## src/rtl/rv_ctrl_pkg.sv

```systemverilog
// ============================================================================
// Module   : rv_ctrl_pkg
// Purpose  : Shared encodings for the multicycle RV32 control path.
// Revision : 1.0 - initial release
// ============================================================================
`default_nettype none

package rv_ctrl_pkg;

   typedef enum logic [2:0] {
      ST_FETCH   = 3'd0,
      ST_DECODE  = 3'd1,
      ST_EXEC    = 3'd2,
      ST_MEM     = 3'd3,
      ST_WB      = 3'd4,
      ST_MULWAIT = 3'd5,
      ST_TRAP    = 3'd6
   } state_t;

   typedef enum logic [3:0] {
      CLS_NONE, CLS_ALU_R, CLS_ALU_I, CLS_UPPER, CLS_LOAD,
      CLS_STORE, CLS_BRANCH, CLS_JAL, CLS_JALR, CLS_MUL
   } instr_class_t;

   localparam logic [6:0] c_op_r      = 7'b0110011;
   localparam logic [6:0] c_op_i      = 7'b0010011;
   localparam logic [6:0] c_op_load   = 7'b0000011;
   localparam logic [6:0] c_op_store  = 7'b0100011;
   localparam logic [6:0] c_op_branch = 7'b1100011;
   localparam logic [6:0] c_op_jal    = 7'b1101111;
   localparam logic [6:0] c_op_jalr   = 7'b1100111;
   localparam logic [6:0] c_op_lui    = 7'b0110111;
   localparam logic [6:0] c_op_auipc  = 7'b0010111;

   localparam logic [3:0] c_alu_add   = 4'b0000;
   localparam logic [3:0] c_alu_sub   = 4'b0001;
   localparam logic [3:0] c_alu_and   = 4'b0010;
   localparam logic [3:0] c_alu_or    = 4'b0011;
   localparam logic [3:0] c_alu_xor   = 4'b0100;
   localparam logic [3:0] c_alu_sll   = 4'b0101;
   localparam logic [3:0] c_alu_srl   = 4'b0110;
   localparam logic [3:0] c_alu_sra   = 4'b0111;
   localparam logic [3:0] c_alu_slt   = 4'b1000;
   localparam logic [3:0] c_alu_sltu  = 4'b1001;
   localparam logic [3:0] c_alu_mul   = 4'b1010;

   localparam logic [1:0] c_pc_plus4   = 2'b00;
   localparam logic [1:0] c_pc_imm     = 2'b01;
   localparam logic [1:0] c_pc_rs1_imm = 2'b10;

   // alt selects SUB (funct3 000) or SRA (funct3 101)
   function automatic logic [3:0] alu_from_funct3(input logic [2:0] f3, input logic alt);
      logic [3:0] op;
      case (f3)
         3'b000:  op = alt ? c_alu_sub : c_alu_add;
         3'b001:  op = c_alu_sll;
         3'b010:  op = c_alu_slt;
         3'b011:  op = c_alu_sltu;
         3'b100:  op = c_alu_xor;
         3'b101:  op = alt ? c_alu_sra : c_alu_srl;
         3'b110:  op = c_alu_or;
         default: op = c_alu_and;
      endcase
      return op;
   endfunction

endpackage

`default_nettype wire

```

## src/rtl/rv_decode.sv

```systemverilog
// ============================================================================
// Module   : rv_decode
// Purpose  : Combinational opcode/funct decode into ALU op, class and legality.
// Revision : 1.0 - initial release
// ============================================================================
`default_nettype none

module rv_decode
   import rv_ctrl_pkg::*;
#(
   parameter int ENABLE_M = 0
) (
   input  logic [6:0]   opcode,
   input  logic [2:0]   funct3,
   input  logic [6:0]   funct7,
   output logic [3:0]   alu_op,
   output instr_class_t cls,
   output logic         legal
);

   always_comb begin
      alu_op = c_alu_add;
      cls    = CLS_NONE;
      legal  = 1'b0;
      case (opcode)
         c_op_r: begin
            case (funct7)
               7'h00: begin
                  cls    = CLS_ALU_R;
                  legal  = 1'b1;
                  alu_op = alu_from_funct3(funct3, 1'b0);
               end
               7'h20: begin
                  cls    = CLS_ALU_R;
                  legal  = (funct3 == 3'b000) || (funct3 == 3'b101);
                  alu_op = alu_from_funct3(funct3, 1'b1);
               end
               7'h01: begin
                  // Only MUL..MULHU exist; the divide half stays illegal
                  cls    = CLS_MUL;
                  legal  = (ENABLE_M != 0) && !funct3[2];
                  alu_op = c_alu_mul + {2'b00, funct3[1:0]};
               end
               default: ;
            endcase
         end
         c_op_i: begin
            cls    = CLS_ALU_I;
            legal  = 1'b1;
            alu_op = alu_from_funct3(funct3, (funct3 == 3'b101) && (funct7 == 7'h20));
         end
         c_op_load:   begin cls = CLS_LOAD;   legal = 1'b1; end
         c_op_store:  begin cls = CLS_STORE;  legal = 1'b1; end
         c_op_branch: begin cls = CLS_BRANCH; legal = 1'b1; alu_op = c_alu_sub; end
         c_op_jal:    begin cls = CLS_JAL;    legal = 1'b1; end
         c_op_jalr:   begin cls = CLS_JALR;   legal = 1'b1; end
         c_op_lui,
         c_op_auipc:  begin cls = CLS_UPPER;  legal = 1'b1; end
         default: ;
      endcase
   end

endmodule

`default_nettype wire

```

## src/rtl/multicycle_ctrl.sv

```systemverilog
// ============================================================================
// Module   : multicycle_ctrl
// Purpose  : Multicycle RV32I(+M) control FSM with memory wait timeout.
// Revision : 1.0 - initial release
// ============================================================================
`default_nettype none

module multicycle_ctrl
   import rv_ctrl_pkg::*;
#(
   parameter int MEM_TIMEOUT = 16,
   parameter int ENABLE_M    = 0
) (
   input  logic       clk,
   input  logic       rst_n,
   input  logic [6:0] opcode,
   input  logic [2:0] funct3,
   input  logic [6:0] funct7,
   input  logic       mem_ready,
   input  logic       branch_taken,
   input  logic       mul_done,
   input  logic       trap_ack,
   output logic       ir_write,
   output logic       pc_write,
   output logic       reg_write,
   output logic       mem_req,
   output logic       mem_we,
   output logic       mem_is_instr,
   output logic       mem_to_reg,
   output logic       alu_src,
   output logic       mul_start,
   output logic [3:0] alu_op,
   output logic [1:0] pc_src,
   output logic       illegal,
   output logic [2:0] state_o
);

   localparam logic [7:0] c_cnt_limit = 8'(MEM_TIMEOUT - 1);

   state_t       r_state;
   logic [7:0]   r_wait_cnt;
   logic [3:0]   w_alu_op;
   instr_class_t w_cls;
   logic         w_legal;
   logic         w_timeout;

   rv_decode #(.ENABLE_M(ENABLE_M)) u_decode (
      .opcode (opcode),
      .funct3 (funct3),
      .funct7 (funct7),
      .alu_op (w_alu_op),
      .cls    (w_cls),
      .legal  (w_legal)
   );

   assign w_timeout = (r_wait_cnt == c_cnt_limit);
   assign state_o   = r_state;

   // Counter is cleared on every transition; a ready in the limit cycle wins
   always_ff @(posedge clk or negedge rst_n) begin
      if (!rst_n) begin
         r_state    <= ST_FETCH;
         r_wait_cnt <= 8'd0;
      end else begin
         case (r_state)
            ST_FETCH, ST_MEM: begin
               if (mem_ready) begin
                  r_wait_cnt <= 8'd0;
                  if (r_state == ST_FETCH)   r_state <= ST_DECODE;
                  else if (w_cls == CLS_LOAD) r_state <= ST_WB;
                  else                        r_state <= ST_FETCH;
               end else if (w_timeout) begin
                  r_wait_cnt <= 8'd0;
                  r_state    <= ST_TRAP;
               end else begin
                  r_wait_cnt <= r_wait_cnt + 8'd1;
               end
            end
            ST_DECODE: begin
               r_wait_cnt <= 8'd0;
               r_state    <= w_legal ? ST_EXEC : ST_TRAP;
            end
            ST_EXEC: begin
               r_wait_cnt <= 8'd0;
               case (w_cls)
                  CLS_ALU_R, CLS_ALU_I, CLS_UPPER: r_state <= ST_WB;
                  CLS_LOAD, CLS_STORE:             r_state <= ST_MEM;
                  CLS_MUL:                         r_state <= ST_MULWAIT;
                  default:                         r_state <= ST_FETCH;
               endcase
            end
            ST_MULWAIT: begin
               r_wait_cnt <= 8'd0;
               if (mul_done) r_state <= ST_WB;
            end
            ST_WB: begin
               r_wait_cnt <= 8'd0;
               r_state    <= ST_FETCH;
            end
            ST_TRAP: begin
               r_wait_cnt <= 8'd0;
               if (trap_ack) r_state <= ST_FETCH;
            end
            default: begin
               r_wait_cnt <= 8'd0;
               r_state    <= ST_FETCH;
            end
         endcase
      end
   end

   // Outputs are forced low while reset is held, even though the state reads FETCH
   always_comb begin
      ir_write     = 1'b0;
      pc_write     = 1'b0;
      reg_write    = 1'b0;
      mem_req      = 1'b0;
      mem_we       = 1'b0;
      mem_is_instr = 1'b0;
      mem_to_reg   = 1'b0;
      alu_src      = 1'b0;
      mul_start    = 1'b0;
      alu_op       = c_alu_add;
      pc_src       = c_pc_plus4;
      illegal      = 1'b0;
      if (rst_n) begin
         case (r_state)
            ST_FETCH: begin
               mem_req      = 1'b1;
               mem_is_instr = 1'b1;
               ir_write     = mem_ready;
            end
            ST_EXEC: begin
               case (w_cls)
                  CLS_ALU_R: alu_op = w_alu_op;
                  CLS_ALU_I, CLS_UPPER, CLS_LOAD, CLS_STORE: begin
                     alu_op  = w_alu_op;
                     alu_src = 1'b1;
                  end
                  CLS_BRANCH: begin
                     alu_op   = c_alu_sub;
                     pc_write = 1'b1;
                     pc_src   = branch_taken ? c_pc_imm : c_pc_plus4;
                  end
                  CLS_JAL, CLS_JALR: begin
                     reg_write = 1'b1;
                     pc_write  = 1'b1;
                     pc_src    = (w_cls == CLS_JAL) ? c_pc_imm : c_pc_rs1_imm;
                  end
                  CLS_MUL: begin
                     alu_op    = w_alu_op;
                     mul_start = 1'b1;
                  end
                  default: ;
               endcase
            end
            ST_MEM: begin
               mem_req  = 1'b1;
               mem_we   = (w_cls == CLS_STORE);
               pc_write = mem_ready && (w_cls == CLS_STORE);
            end
            ST_MULWAIT: alu_op = w_alu_op;
            ST_WB: begin
               reg_write  = 1'b1;
               mem_to_reg = (w_cls == CLS_LOAD);
               pc_write   = 1'b1;
            end
            ST_TRAP: illegal = 1'b1;
            default: ;
         endcase
      end
   end

endmodule

`default_nettype wire

```

## config.mk

```make
export PLATFORM = asap7
export DESIGN_NAME = multicycle_ctrl
export DESIGN_NICKNAME = d
export VERILOG_FILES = /design/src/rtl/rv_ctrl_pkg.sv /design/src/rtl/rv_decode.sv /design/src/rtl/multicycle_ctrl.sv
export SDC_FILE = /design/constraint.sdc
export NUM_CORES = 1
export LEC_CHECK = 0
export BUFFER_PORTS_ARGS = -buffer_cell BUFx4_ASAP7_75t_R
export CORE_ASPECT_RATIO = 0.7
export CORE_UTILIZATION = 40
export CORNER = TC
export CTS_CLUSTER_DIAMETER = 30
export DETAILED_ROUTE_END_ITERATION = 12
export GPL_ROUTABILITY_DRIVEN = 0
export MAX_ROUTING_LAYER = M5
export PLACE_DENSITY = 0.64
export REMOVE_ABC_BUFFERS = 1
export SLEW_MARGIN = 15
export SYNTH_ARGS = -nofsm -noshare
export SYNTH_HDL_FRONTEND = slang
export SYNTH_SLANG_ARGS = --single-unit
```

## constraint.sdc

```tcl
# times in ps, capacitances in fF
create_clock -name clk -period 470 [get_ports clk]
set_input_delay 47 -clock clk [delete_from_list [all_inputs] [get_ports clk]]
set_output_delay 47 -clock clk [all_outputs]
set_load 5 [all_outputs]
```

# --- Yosys cells after proc, flatten, opt, wreduce, memory -nomap -nowiden ---
# Cells that the tools add are included.
# Widths: inputs -> output; s select.
word_totals:
  ff_bits: 11
  elab_cells: 112
  in_bits: 23
  out_inout_bits: 19
op_classes:
  eq_ne: 36
  reduce_logical: 17
  mux: 55
  add_sub_neg: 2
op_table:
  columns: ["operator", "n"]
  rows:
  - ["$pmux 4 s7", 3]
  - ["$pmux 4 s8", 1]
  - ["$eq 7x6->1 const B", 4]
  - ["$mux 1", 25]
  - ["$mux 8", 3]
  - ["$pmux 4 s2", 3]
  - ["$pmux 4 s3", 2]
  - ["$eq 7x7->1 const B", 3]
  - ["$mux 3", 7]
  - ["$eq 3x3->1 const B", 6]
  - ["$eq 4x3->1 const B", 4]
  - ["$pmux 3 s5", 1]
  - ["$eq 7x5->1 const B", 2]
  - ["$eq 3x2->1 const B", 4]
  - ["$reduce_or 2->1", 5]
  - ["$pmux 3 s3", 1]
  - ["$add 8x1->8 const B", 1]
  - ["$eq 4x2->1 const B", 2]
  - ["$eq 4x4->1 const B", 2]
  - ["$eq 8x4->1 const B", 1]
  - ["$reduce_or 8->1", 1]
  - ["$eq 7x1->1 const B", 1]
  - ["$eq 7x2->1 const B", 1]
  - ["$logic_not 7->1", 1]
  - ["other kinds (17)", 26]

# --- Depth between registers and ports, before layout ---
# Gate-level depths: netlist of run 1.
depth:
  depth_word: 9
  depth_mapped: 8
  depth_no_buf: 6

# --- Cells and area by module ---
# A second synthesis of run 1 with hierarchy kept.
hier_totals:
  cells_unflattened: 162
  hier_area_um2: 18.210
modules_own_cells:
  columns: ["module", "cells_per_inst", "area_each_um2", "instances", "seq_area_each_um2"]
  rows:
  - ["multicycle_ctrl", 103, 13.020, 1, 4.170]
  - ["rv_decode", 59, 5.190, 1, 0.000]

# --- Least setup slack after synthesis of run 1 ---
# OpenSTA, ideal clock, no wires.
synth_path:
  path_type: "input -> output"
  startpoint: "in opcode[2]"
  endpoint: "out alu_op[3]"
  path_buffers: 1
  arrival_time_ps: 265.4
  t_required_ps: 423.0
  setup_slack_ps: 157.6
  path_stages: 7
  path_cell_list: "BUFx6f -> OR2x2 -> OR4x2 -> AOI211x1 -> OA31x2 -> OA211x2 -> OA21x2"
synth_between:
  elab_chain_cells: 8
  elab_cells_between_ends: 23
  cone_classes: "eq/ne: 16; mux: 5; reduce/logical: 2"
synth_rtl:
  columns: ["item", "line_no", "rtl"]
  rows:
  - ["start: declaration", "multicycle_ctrl.sv:16", "input logic [6:0] opcode,"]
  - ["$eq 7x6->1 or $eq 7x5->1 (tied branches)", "rv_decode.sv:25", "case (opcode)"]
  - ["$reduce_or 2->1", null, null]
  - ["$pmux 4 s8", "rv_decode.sv:25", null]
  - ["$eq 4x3->1 (tied with other cells)", "multicycle_ctrl.sv:134", "case (w_cls)"]
  - ["$reduce_or 6->1 (no source line)", null, null]
  - ["$pmux 4 s2", "multicycle_ctrl.sv:134", null]
  - ["$pmux 4 s2 (*)", "multicycle_ctrl.sv:127", "case (r_state)"]
  - ["$mux 4 (*)", "multicycle_ctrl.sv:126", "if (rst_n) begin"]
  - ["end: declaration", "multicycle_ctrl.sv:32", "output logic [3:0] alu_op,"]
# Every way passes the cells marked *; elsewhere a longest branch is shown, timed or not.

# --- Worst setup path in the final report of run 1 ---
layout_path:
  startpoint: "reg r_state[0], in the netlist state_o[0]"
  endpoint: "out pc_write"
layout_between:
  elab_chain_cells: 3
  elab_cells_between_ends: 5
  cone_classes: "eq/ne: 3; mux: 2"
layout_rtl:
  columns: ["item", "line_no", "rtl"]
  rows:
  - ["start: declaration", "multicycle_ctrl.sv:40", "state_t r_state;"]
  - ["start signal: assignment", "multicycle_ctrl.sv:81", "r_state <= w_legal ? ST_EXEC : ST_TRAP;"]
  - ["$eq 3x3->1 or $eq 3x2->1 (tied branches)", "multicycle_ctrl.sv:127", null]
  - ["$pmux 1 s3 (*)", "multicycle_ctrl.sv:127", null]
  - ["$mux 1 (*)", "multicycle_ctrl.sv:126", null]
  - ["end: declaration", "multicycle_ctrl.sv:24", "output logic pc_write,"]
# Marked as above.

==> results of run 1 <==
-- metrics by stage --
stage	std cells	power (mW)	utilization [%]	cell area (µm²)	worst slack (ps)
4_1_cts	246	0.150	54.8	23.8	89.1
2_1_floorplan	161	0.105	-	18.2	156
6_report	246	0.149	54.8	23.8	90.0
5_1_grt	246	0.156	54.8	23.8	74.7
3_5_place_dp	242	0.132	54.1	23.5	113
3_3_place_gp	242	0.132	54.1	23.5	117
-- final timing paths --
| kind | end | slack, ps | cells past startpoint | from |
|---|---|---|---|---|
| min in group clk | state_o[0]$_DFFE_PN0P_ | 66 | 5 | mem_ready |
| worst min register to register | r_wait_cnt[3]$_DFF_PN0_ | 71 | 2 | r_wait_cnt[3]$_DFF_PN0_ |
| worst max register to register | state_o[1]$_DFFE_PN0P_ | 173 | 6 | state_o[1]$_DFFE_PN0P_ |
| worst min-delay path | r_wait_cnt[1]$_DFF_PN0_ | 6 | 1 | rst_n |
| max in group asynchronous | r_wait_cnt[4]$_DFF_PN0_ | 445 | 1 | rst_n |
| worst max-delay path | pc_write | 90 | 6 | state_o[0]$_DFFE_PN0P_ |
-- critical path, cell delays in order (launching register included) --
cell	delay, ps
DFFASRHQNx1_ASAP7_75t_R	94
NAND2x1_ASAP7_75t_R	42
NOR2x1_ASAP7_75t_R	28
AND2x2_ASAP7_75t_R	35
AND4x2_ASAP7_75t_R	23
OR4x1_ASAP7_75t_R	36
BUFx4_ASAP7_75t_R	32
-- metal layers --
layer / wire length (µm) / up-vias / part of all wire [%] / global-route usage [%]
M7: 0 / - / 0 / -
M6: 0 / 0 / 0 / -
M5: 16 / 0 / 3.7 / 1.85
M4: 49 / 23 / 11 / 2.78
M3: 183 / 115 / 42 / 11.8
M2: 184 / 873 / 42 / 18.4
M1: - / 658 / - / -
-- cell usage in the layout, fill, tap and decap left out --
master                   synthesis  routed
NOR2x1_ASAP7_75t_R               8       8
OAI22x1_ASAP7_75t_R              2       2
INVx1_ASAP7_75t_R               16      16
AND4x1_ASAP7_75t_R               9       9
AND4x2_ASAP7_75t_R               2       2
AO32x1_ASAP7_75t_R               4       4
NOR3x1_ASAP7_75t_R               1       1
OA211x2_ASAP7_75t_R              6       6
AND3x1_ASAP7_75t_R              16      16
AO21x1_ASAP7_75t_R               8       8
BUFx2_ASAP7_75t_R                4       4
AO221x1_ASAP7_75t_R              3       3
OR2x2_ASAP7_75t_R                6       6
OR3x1_ASAP7_75t_R                6       6
BUFx4_ASAP7_75t_R                0      41
OR4x1_ASAP7_75t_R                1       1
XOR2x2_ASAP7_75t_R               3       3
OA21x2_ASAP7_75t_R               4       4
AOI211x1_ASAP7_75t_R             2       2
TIEHIx1_ASAP7_75t_R              1      11
DFFASRHQNx1_ASAP7_75t_R         11      11
OR4x2_ASAP7_75t_R                3       3
XNOR2x2_ASAP7_75t_R              2       2
NAND2x1_ASAP7_75t_R             11      11
OA31x2_ASAP7_75t_R               2       2
OAI21x1_ASAP7_75t_R              3       3
OR5x1_ASAP7_75t_R                1       1
AND5x1_ASAP7_75t_R               2       2
AO22x2_ASAP7_75t_R               1       1
AND2x2_ASAP7_75t_R              17      17
-- power by group --
part	leakage [nW]	total [mW]	switching [mW]	internal [mW]
Clock	0.273	0.0177	0.00908	0.00861
Sequential	1.63	0.0396	0.0134	0.0262
Combinational	19.3	0.0918	0.0477	0.0441
-- logic make-up (layout without fill, tap and decap cells) --
family                    Yosys count  count (layout)
and+or+nand+nor                    83              83
AOI/OAI and AO/OA                  35              35
buffers and inverters              23              61
DFF                                11              11
xor gates and xnor gates            5               5
other                               1              11
-- sequential cells by signal (all words and copies together) (netlist names) --
name,flops
state_o,3
r_wait_cnt,8
-- layout make-up --
type,instances,area [µm²],area share [%]
Sequential cell,11,4.17,17.5
Clock buffer,4,0.292,1.23
Timing Repair Buffer,41,4.18,17.6
Inverter,16,0.700,2.94
Multi-Input combinational cell,123,12.8,53.8
Tie cell,11,0.481,2.02
Tap cell,40,1.17,4.90
==> results.md, run 1 <==
- The die area is 77.8 µm².
- The number of buffers on the longest clock path is 2.
- The sink count of the clock tree is 11.
- Hold is met by 6.14 ps.
- The worst path needs 380 ps of the cycle, external delays included.
- The residual DRC count is 0.
- Buffers inserted to repair hold after CTS numbered 0.
- The setup TNS is 0 ps.
- The power density relative to cell area is 6260 mW/mm².
- The largest net degree at the start of global routing is 20.
- Post-CTS timing repair inserted 0 buffers for setup.
- The xor/xnor cell area share of the yosys netlist is 4.34%.
- The flow ran to the end, and the final reports show no timing, DRC or antenna violations.
- The most used flip-flop cell after synthesis is DFFASRHQNx1_ASAP7_75t_R.
- The cell sitting at the root of the clock tree is a BUFx2_ASAP7_75t_R.
- The leakage power summed over all cells is 21.2 nW.
- After clock tree synthesis, the clock-pin slew on the worst setup and hold paths is 21 ps.
- The filler cells instantiated in the layout total 269.
- The number of cells upsized or downsized after cts is 0.
- The count of TritonRoute iterations in the first routing pass is 4.
- Synthesis inferred 11 register bits.
- The final hold violation count is 0.
- The final max-slew violation count came to 0.
- Yosys attributes the largest share of cell area to DFFASRHQNx1_ASAP7_75t_R, AND2x2_ASAP7_75t_R, AND3x1_ASAP7_75t_R.
- Ranked by instance count, the synthesized netlist is headed by AND2x2_ASAP7_75t_R, AND3x1_ASAP7_75t_R, INVx1_ASAP7_75t_R, DFFASRHQNx1_ASAP7_75t_R, NAND2x1_ASAP7_75t_R.
- Setup repair after global routing left no endpoint under its margin.
- IR analysis of the VDD net gives a maximum drop of 2.12 mV.
- The synthesized netlist occupies a cell area of 18.5 µm².
- The tightest min-delay check is of the input pin to asynchronous set/reset pin type.
- The async set or reset register ratio after synthesis is 100%.
- The core footprint is 43.4 µm².
- The post-synthesis adder-cell area fraction is 0%.
- The detailed router placed 1,669 vias in this run.
- The worst path uses 80.9% of the clock period.
- The number of DRC markers after the initial detailed-route iteration is 39.
- Of the post-synthesis cell area, the dominant cell type holds 22.6%.
- The residual antenna-violating net count after detailed routing is 0.
- The startpoint type of the worst setup path is a register.
- The dominant cell type by area after synthesis is DFFASRHQNx1_ASAP7_75t_R.
- The repair_antennas step left the layout with diodes totalling 0.
- For the pin with the worst max-slew slack, the measured transition is 110 ps.
- Dividing the detail-routed via count by the number of cells gives 6.78.
- The wire length of the first global-routing pass is 710 µm.
- The vertical die dimension is 7.69 µm.
- A synthesized cell averages 0.117 µm².
- The upper clock frequency limit is 2630 MHz.
- Across every metal layer, demand over resource in global routing totals 9.25%.
- The library cell with the highest instance count after synthesis is AND2x2_ASAP7_75t_R.
- The total CTS buffers is 3.
- Measured against its own limit, the worst slew margin works out to 65.6%.
- The layout-stage area growth over the synthesis result is 28.8%.
- The total of endpoints with negative setup slack in the final report is 0.
- The simple logic cell fraction of the synthesized area is 41.8%.
- The sequential fraction of the synthesis area is 22.6%.
- The count of synthesis-stage warnings from yosys is 1.
- The peak fanout along the critical path is 10.
- The width of the die is 10.1 µm.
- At the later pin of the worst-skew pair, clock insertion delay measures 40 ps.
- For this configuration, the core starts out at a cell density of 42.5%.
- The depth of the CTS H-tree is 1.
- For this run, the post-layout net count is 230.
- Counting every instance in the synthesized netlist gives 158.
- The distinct cell type count of the synthesized netlist is 31.
- The I/O pin count is 42.
- STA puts the critical path data arrival time at 333 ps.
- The post-route netlist has 44.2% of its cells at a drive strength greater than 1.
- The clock tree skew after final layout is 2.55 ps.
- STA classifies the critical path endpoint as an output port.
- Summed over all nets, the half-perimeter wirelength after detailed placement is 363 µm.
- The critical path start-end classification is register to output port.
- STA puts the critical path data required time at 423 ps.
- The synthesized netlist devotes 23.2% of its cell area to compound gates.
- The initialized floorplan defines 20 standard-cell rows.
- The TritonCTS clock tree is done.
- The total congestion overflow is 0.
- The main combinational cell family by area after synthesis is simple AND/OR/NAND/NOR gates.
- Summed over all layers, the routed wires come to 434 µm.
- The tool flagged a number of max-cap violations equal to 0.
- The quantity of I/O buffers inserted on ports is 41.
- The number of global-route vias before repair is 1,519.
- After detailed routing, the average wire length per cell comes to 1.76 µm.
No activity file was read; power rests on OpenSTA's default activity.
==> run 2: changes to the inputs <==
--- a/config.mk
+++ b/config.mk
@@ -13,7 +13,7 @@
 export DETAILED_ROUTE_END_ITERATION = 12
 export GPL_ROUTABILITY_DRIVEN = 0
 export MAX_ROUTING_LAYER = M5
-export PLACE_DENSITY = 0.64
+export PLACE_DENSITY = 0.66
 export REMOVE_ABC_BUFFERS = 1
 export SLEW_MARGIN = 15
 export SYNTH_ARGS = -nofsm -noshare
==> constraint.sdc (replaced) <==
# times in ps, capacitances in fF
create_clock -name clk -period 320 [get_ports clk]
set_input_delay 32 -clock clk [delete_from_list [all_inputs] [get_ports clk]]
set_output_delay 32 -clock clk [all_outputs]
set_load 5 [all_outputs]
==> run 2 against run 1 <==
Effect of this change: via count is 3.6% higher; design area is 5.1% higher; global-route usage grew 0.38 points; final cell count rose by 4.1%; sequential power up 18%; die area is the same; worst setup slack worse by 83 ps; flip-flop and latch count unchanged; combinational power increased by 79%; sequential share of layout area decreased by 0.85 points; highest routed layer unchanged.
==> results.md, run 2 (same netlist as run 1, synthesis figures left out) <==
- The register with the most flip-flops in the layout has 8 of them.
- The upper clock frequency limit is 3190 MHz.
- The final hold violation count is 0.
- Measured along the x axis, the die boundary spans 10.1 µm.
- The via density per instance is 6.75.
- The core footprint is 43.4 µm².
- The floorplan step defined a die boundary enclosing 77.8 µm².
- The total number of vias is 1,729.
- The final max-slew violation count is 0.
- The root buffer selected by CTS is BUFx2_ASAP7_75t_R.
- The residual antenna-violating net count after detailed routing is 0.
- The layout-stage area growth over the synthesis result is 35.4%.
- The most common cell after layout, fill and taps aside is BUFx4_ASAP7_75t_R.
- Cells fill 57.6% of the core in the end.
- The vertical die dimension is 7.69 µm.
- The final layout contains 240 nets.
- The peak fanout along the critical path is 4.
- Entering global routing, the biggest net connects 20 pins.
- CTS built an H-tree with a depth of 1.
- Counting along the longest clock path gives a buffer depth of 2.
- The flow ran to the end, and the final reports show no timing, DRC or antenna violations.
- The number of cells traversed by the worst register-to-register path is 6.
- The clock period minus final worst setup slack is 313 ps.
- Setup slack closes at 6.95 ps.
- Summing internal, switching and leakage power gives 0.237 mW.
- The number of global-route vias before repair was 1,612.
- Across the routed clock network, the largest skew measured is 2.28 ps.
- In this run the critical register-to-register path is captured at r_wait_cnt[7]$_DFF_PN0_.
- The setup check on the worst reg-to-reg path leaves a slack of 26 ps.
- The I/O pin count is 42.
- At the worst endpoint, the required time is 288 ps.
- Clock tree synthesis found a total of 11 sinks.
- The maximum vdd ir drop is 3.77 mV.
- Leaving out fill and tap cells, the most frequent cells in the layout are BUFx4_ASAP7_75t_R, AND2x2_ASAP7_75t_R, AND3x1_ASAP7_75t_R.
- The worst slew slack as a fraction of its limit is 83.7%.
- The detailed router finished its first iteration with 59 violations.
- The register with the most flip-flops is r_wait_cnt.
- The count of fill cells added during filler insertion is 238.
- The antenna diode count is 0.
- The HPWL after detailed placement is 376 µm.
- The row count is 20.
- The later pin in the worst-skew pair is clocked with a latency of 40 ps.
- TritonCTS built the clock tree.
- STA classifies the critical path startpoint as a register.
- STA classifies the critical path endpoint as an output port.
- The total of endpoints with negative setup slack in the final report is 0.
- Summed over all layers, the routed wires come to 454 µm.
- The quantity of I/O buffers inserted on ports is 41.
- Timing analysis after detailed placement gives a worst setup slack of 8.85 ps.
- The finished cells cover 25.0 µm².
- The critical path start-end classification is register to output port.
- Max-cap violations in this run came to 0.
- On the final layout, the worst hold slack is 6.65 ps.
- Global routing used 9.63% of the available tracks.
- The power density relative to cell area is 9480 mW/mm².
- The total CTS buffers is 3.
- The fraction of final layout cells with drive strength greater than 1 is 47.2%.
- The path class of the tightest hold or removal check is input pin to asynchronous set/reset pin.
- The total congestion overflow is 0.
- The wire length of the first global-routing pass is 752 µm.
- The share of the cycle needed by the critical path after routing is 97.8%.
- The pre-antenna-repair detailed-routing pass consisted of 3 iterations.
- The startpoint of the most critical register-to-register path is r_wait_cnt[0]$_DFF_PN0_.
- For the pin with the worst max-slew slack, the measured transition is 52.1 ps.
- Clock-pin slew was measured on the worst setup and hold paths at 20 ps.
- The residual DRC count is 0.
- The initial core utilization is 42.5%.
- The routed length per placed instance is 1.77 µm.
- The cell area after placement is 24.1 µm².
- The arrival time of the worst setup path is 281 ps.
- The leakage power summed over all cells is 23.6 nW.
- Setup repair after global routing could not meet its margin everywhere.
run 2: cell types whose count changed in the layout (fill, tap and decap cells not counted), sizes merged:
cell and delta:
BUF +10
run 2: how the worst max path moves through the flow:
stage / start / depth (start not counted) / endpoint / slack, ps
detailed placement: opcode[2] / 8 / alu_op[3] / 9
floorplan: state_o[1]$_DFFE_PN0P_ / 5 / pc_write / 21
CTS: state_o[0]$_DFFE_PN0P_ / 7 / alu_op[3] / 2
global placement: opcode[2] / 8 / alu_op[3] / 11
global route: state_o[0]$_DFFE_PN0P_ / 6 / pc_write / -5
finish: state_o[0]$_DFFE_PN0P_ / 6 / pc_write / 7
run 2: report_power, final:
part / switching [mW] / internal, mW / total, mW
Clock: 0.0132 / 0.0126 / 0.0259
Combinational: 0.0864 / 0.0780 / 0.164
Sequential: 0.00826 / 0.0384 / 0.0466
Total: 0.108 / 0.129 / 0.237
run 2: area by class of cell:
| type | instances | area [µm²] | share of cell area [%] |
|---|---|---|---|
| multi-input cells | 123 | 12.9 | 51.4 |
| tie cells | 11 | 0.481 | 1.92 |
| flip-flops and latches | 11 | 4.17 | 16.7 |
| clock buffers | 4 | 0.292 | 1.17 |
| well taps | 40 | 1.17 | 4.66 |
| inverters | 16 | 0.714 | 2.86 |
| repair buffers | 51 | 5.32 | 21.3 |
run 2: per-stage QoR:
step | std cells | TNS, ps
after CTS | 256 | 0
after detailed placement | 249 | 0
final | 256 | 0
after floorplan | 161 | 0
after global routing | 256 | -10.3
after global placement | 249 | 0
run 2: per-layer routing:
| layer | routed length (µm) | GRT usage [%] |
|---|---|---|
| M2 | 203 | 19.6 |
| M3 | 195 | 12.7 |
| M4 | 39 | 2.46 |
| M5 | 16 | 1.46 |
| M6 | 0 | - |
| M7 | 0 | - |
run 2: worst max-delay path, cell delays in order (launching register included):
cell                     delay, ps
DFFASRHQNx1_ASAP7_75t_R         69
NAND2x1_ASAP7_75t_R             30
NOR2x1_ASAP7_75t_R              25
AND2x2_ASAP7_75t_R              32
AND4x2_ASAP7_75t_R              22
OR4x1_ASAP7_75t_R               38
BUFx6f_ASAP7_75t_R              22
run 2: timing repair:
| action | CTS | global route |
|---|---|---|
| hold endpoints to repair | 11 | 0 |
| endpoints found under the setup margin | 5 | 5 |
| hold buffers | 1 | 0 |
| gates resized for setup | 4 | 9 |
| pin swaps | 2 | 5 |
| setup buffers | 2 | 0 |
==> run 3: changes to the inputs <==
--- a/config.mk
+++ b/config.mk
@@ -7,13 +7,14 @@
 export LEC_CHECK = 0
 export BUFFER_PORTS_ARGS = -buffer_cell BUFx4_ASAP7_75t_R
 export CORE_ASPECT_RATIO = 0.7
+export CORE_MARGIN = 1.2
 export CORE_UTILIZATION = 40
 export CORNER = TC
 export CTS_CLUSTER_DIAMETER = 30
 export DETAILED_ROUTE_END_ITERATION = 12
 export GPL_ROUTABILITY_DRIVEN = 0
 export MAX_ROUTING_LAYER = M5
-export PLACE_DENSITY = 0.66
+export PLACE_DENSITY = 0.64
 export REMOVE_ABC_BUFFERS = 1
 export SLEW_MARGIN = 15
 export SYNTH_ARGS = -nofsm -noshare
==> constraint.sdc (replaced) <==
# times in ps, capacitances in fF
create_clock -name clk -period 368 [get_ports clk]
set_input_delay 36.8 -clock clk [delete_from_list [all_inputs] [get_ports clk]]
set_output_delay 36.8 -clock clk [all_outputs]
set_load 5 [all_outputs]
==> run 3 against run 2 <==
Effect of this change: clock-buffer cell count stayed put; first-iteration DRC count is 20% lower; combinational power is 18% lower; worst setup slack better by 22 ps; sequential power is 12% lower; register-to-register slack better by 50 ps; critical path type is now input pin to output port; largest cell class unchanged.
==> results.md, run 3 (same netlist as run 1, synthesis figures left out) <==
- The worst slew slack as a fraction of its limit is 79.7%.
- The fraction of final layout cells with drive strength greater than 1 is 45.2%.
- The min-delay analysis places its worst path in the category input pin to asynchronous set/reset pin.
- Clock skew on the completed layout was measured at 2.37 ps.
- Across every metal layer, demand over resource in global routing totals 8.55%.
- Buffers placed on the I/O ports in this run total 41.
- The number of buffers on the longest clock path is 2.
- The leakage power summed over all cells is 21.7 nW.
- Setup violations remaining at the end of the flow were counted as 0.
- The final route contains 1,746 vias.
- At the later pin of the worst-skew pair, clock insertion delay measures 40 ps.
- The final routed wirelength across all metal layers is 466 µm.
- The vertical die dimension is 8.09 µm.
- The wire length on M3 is 197 µm.
- CTS built an H-tree with a depth of 1.
- The setup TNS is 0 ps.
- The startpoint identified for the worst register-to-register timing path is r_wait_cnt[0]$_DFF_PN0_.
- The TritonCTS clock tree is done.
- The data required time of the critical path is 331 ps.
- The clock-pin slew on the worst setup and hold paths is 20 ps.
- For the pin with the worst max-slew slack, the measured transition is 65.0 ps.
- The maximum vdd ir drop is 3.17 mV.
- Dividing the detail-routed wire length by the instance count gives 1.86 µm.
- The die covers 85.1 µm².
- After detailed routing, the number of vias per cell comes to 6.98.
- The total congestion overflow is 0.
- The initial core utilization is 42.5%.
- Based on the critical path, the design can be clocked at up to 2950 MHz.
- Setup repair after global routing left no endpoint under its margin.
- The flow ran to the end, and the final reports show no timing, DRC or antenna violations.
- The width of the die is 10.5 µm.
- The most common cell after layout, fill and taps aside is BUFx4_ASAP7_75t_R.
- The final hold violation count is 0.
- The final max-slew violation count was 0.
- In this run the remaining antenna-violating nets after routing total 0.
- The sink count of the clock tree is 11.
- In the layout the commonest cells are BUFx4_ASAP7_75t_R, AND2x2_ASAP7_75t_R, INVx1_ASAP7_75t_R, AND3x1_ASAP7_75t_R.
- The register with the most flip-flops in the layout has 8 of them.
- After floorplanning, the core was divided into 20 placement rows.
- The peak fanout along the critical path is 10.
- The setup fix buffers added after clock tree synthesis is 0.
- The nature of the critical path endpoint is an output port.
- Once routing completed, OpenROAD measured the worst setup slack at 29.3 ps.
- The layout-stage area growth over the synthesis result is 30.6%.
- The final layout contains 234 nets.
- In this run the clock root is driven by a BUFx2_ASAP7_75t_R.
- The critical path start-end classification is input pin to output port.
- The register with the most flip-flops is r_wait_cnt.
- STA puts the critical path data arrival time at 302 ps.
- Entering global routing, the biggest net connects 20 pins.
- The worst setup slack before clock tree synthesis is 31.3 ps.
- The wire length of the first global-routing pass is 746 µm.
- After layout, the worst path uses 92.0% of the clock period.
- The core footprint is 43.4 µm².
- The repair_antennas step left the layout with diodes totalling 0.
- The I/O pin count is 42.
- The count of fill cells added during filler insertion is 256.
- Max-cap violations in this run came to 0.
- The routed length on M4 is 46 µm.
- The worst setup path is launched from an input pin.
- The count of TritonRoute iterations in the first routing pass is 2.
- Power spread over the standard cell area amounts to 8190 mW/mm².
- The detailed router put a total of 203 µm of wire on M2.
- The residual DRC count is 0.
- In this run, CTS created clock tree buffers numbering 3.
- Summed over all nets, the half-perimeter wirelength after detailed placement is 381 µm.
- The number of global-route vias before repair is 1,561.
- The source of the critical timing path is opcode[2].
- For this block, the initial DRC count from the detailed router was 47.
- The clock period minus final worst setup slack is 339 ps.
==> run 3: layout make-up <==
cell class / count / area [µm²] / area share (%)
Inverter: 16 / 0.700 / 2.90
Timing Repair Buffer: 45 / 4.52 / 18.7
Tie cell: 11 / 0.481 / 1.99
Sequential cell: 11 / 4.17 / 17.3
Multi-Input combinational cell: 123 / 12.8 / 53.1
Tap cell: 40 / 1.17 / 4.83
Clock buffer: 4 / 0.292 / 1.21
==> run 3: worst paths after layout <==
check	to	slack, ps	cells past startpoint
worst min-delay path	r_wait_cnt[1]$_DFF_PN0_	12	2
max in group asynchronous	r_wait_cnt[6]$_DFF_PN0_	338	2
min in group clk	state_o[0]$_DFFE_PN0P_	58	5
worst max-delay path	alu_op[3]	29	8
worst max register to register	r_wait_cnt[7]$_DFF_PN0_	76	6
worst min register to register	r_wait_cnt[3]$_DFF_PN0_	70	2
==> run 3: per-stage QoR <==
step                      cell area, µm²  power [mW]  instances  util (%)  hold slack [ps]
after detailed placement            23.8       0.176        245      54.7             45.0
after CTS                           24.1       0.198        250      55.5             11.9
after global routing                24.1       0.206        250      55.5             11.6
after global placement              23.8       0.175        245      54.7             44.9
final                               24.1       0.198        250      55.5             11.6
after floorplan                     18.2       0.134        161         -             15.6
==> run 3: worst max-delay path, stage by stage <==
cell                  delay, ps
BUFx4_ASAP7_75t_R            30
OR2x2_ASAP7_75t_R            28
OR4x2_ASAP7_75t_R            54
AOI211x1_ASAP7_75t_R         33
OA31x2_ASAP7_75t_R           38
OA211x2_ASAP7_75t_R          29
OA21x2_ASAP7_75t_R           22
BUFx4_ASAP7_75t_R            28
==> run 3: repair_timing <==
action / in CTS / in global routing
hold buffers: 1 / 0
hold endpoints to repair: 11 / 0
gates resized for setup: 0 / 0
==> run 3: where the power goes <==
part | internal (mW) | total, mW | leakage (nW) | switching, mW
Sequential | 0.0334 | 0.0410 | 1.63 | 0.00766
Combinational | 0.0614 | 0.134 | 19.8 | 0.0726
Clock | 0.0110 | 0.0225 | 0.273 | 0.0115
==> run 3: per-layer routing <==
metal | vias to the layer above | part of all wire (%) | track usage [%]
M2 | 930 | 44 | 17.3
M7 | - | 0 | -
M1 | 666 | - | -
M6 | 0 | 0 | -
M4 | 25 | 9.9 | 2.14
M5 | 0 | 3.9 | 1.72
M3 | 125 | 42 | 11.0
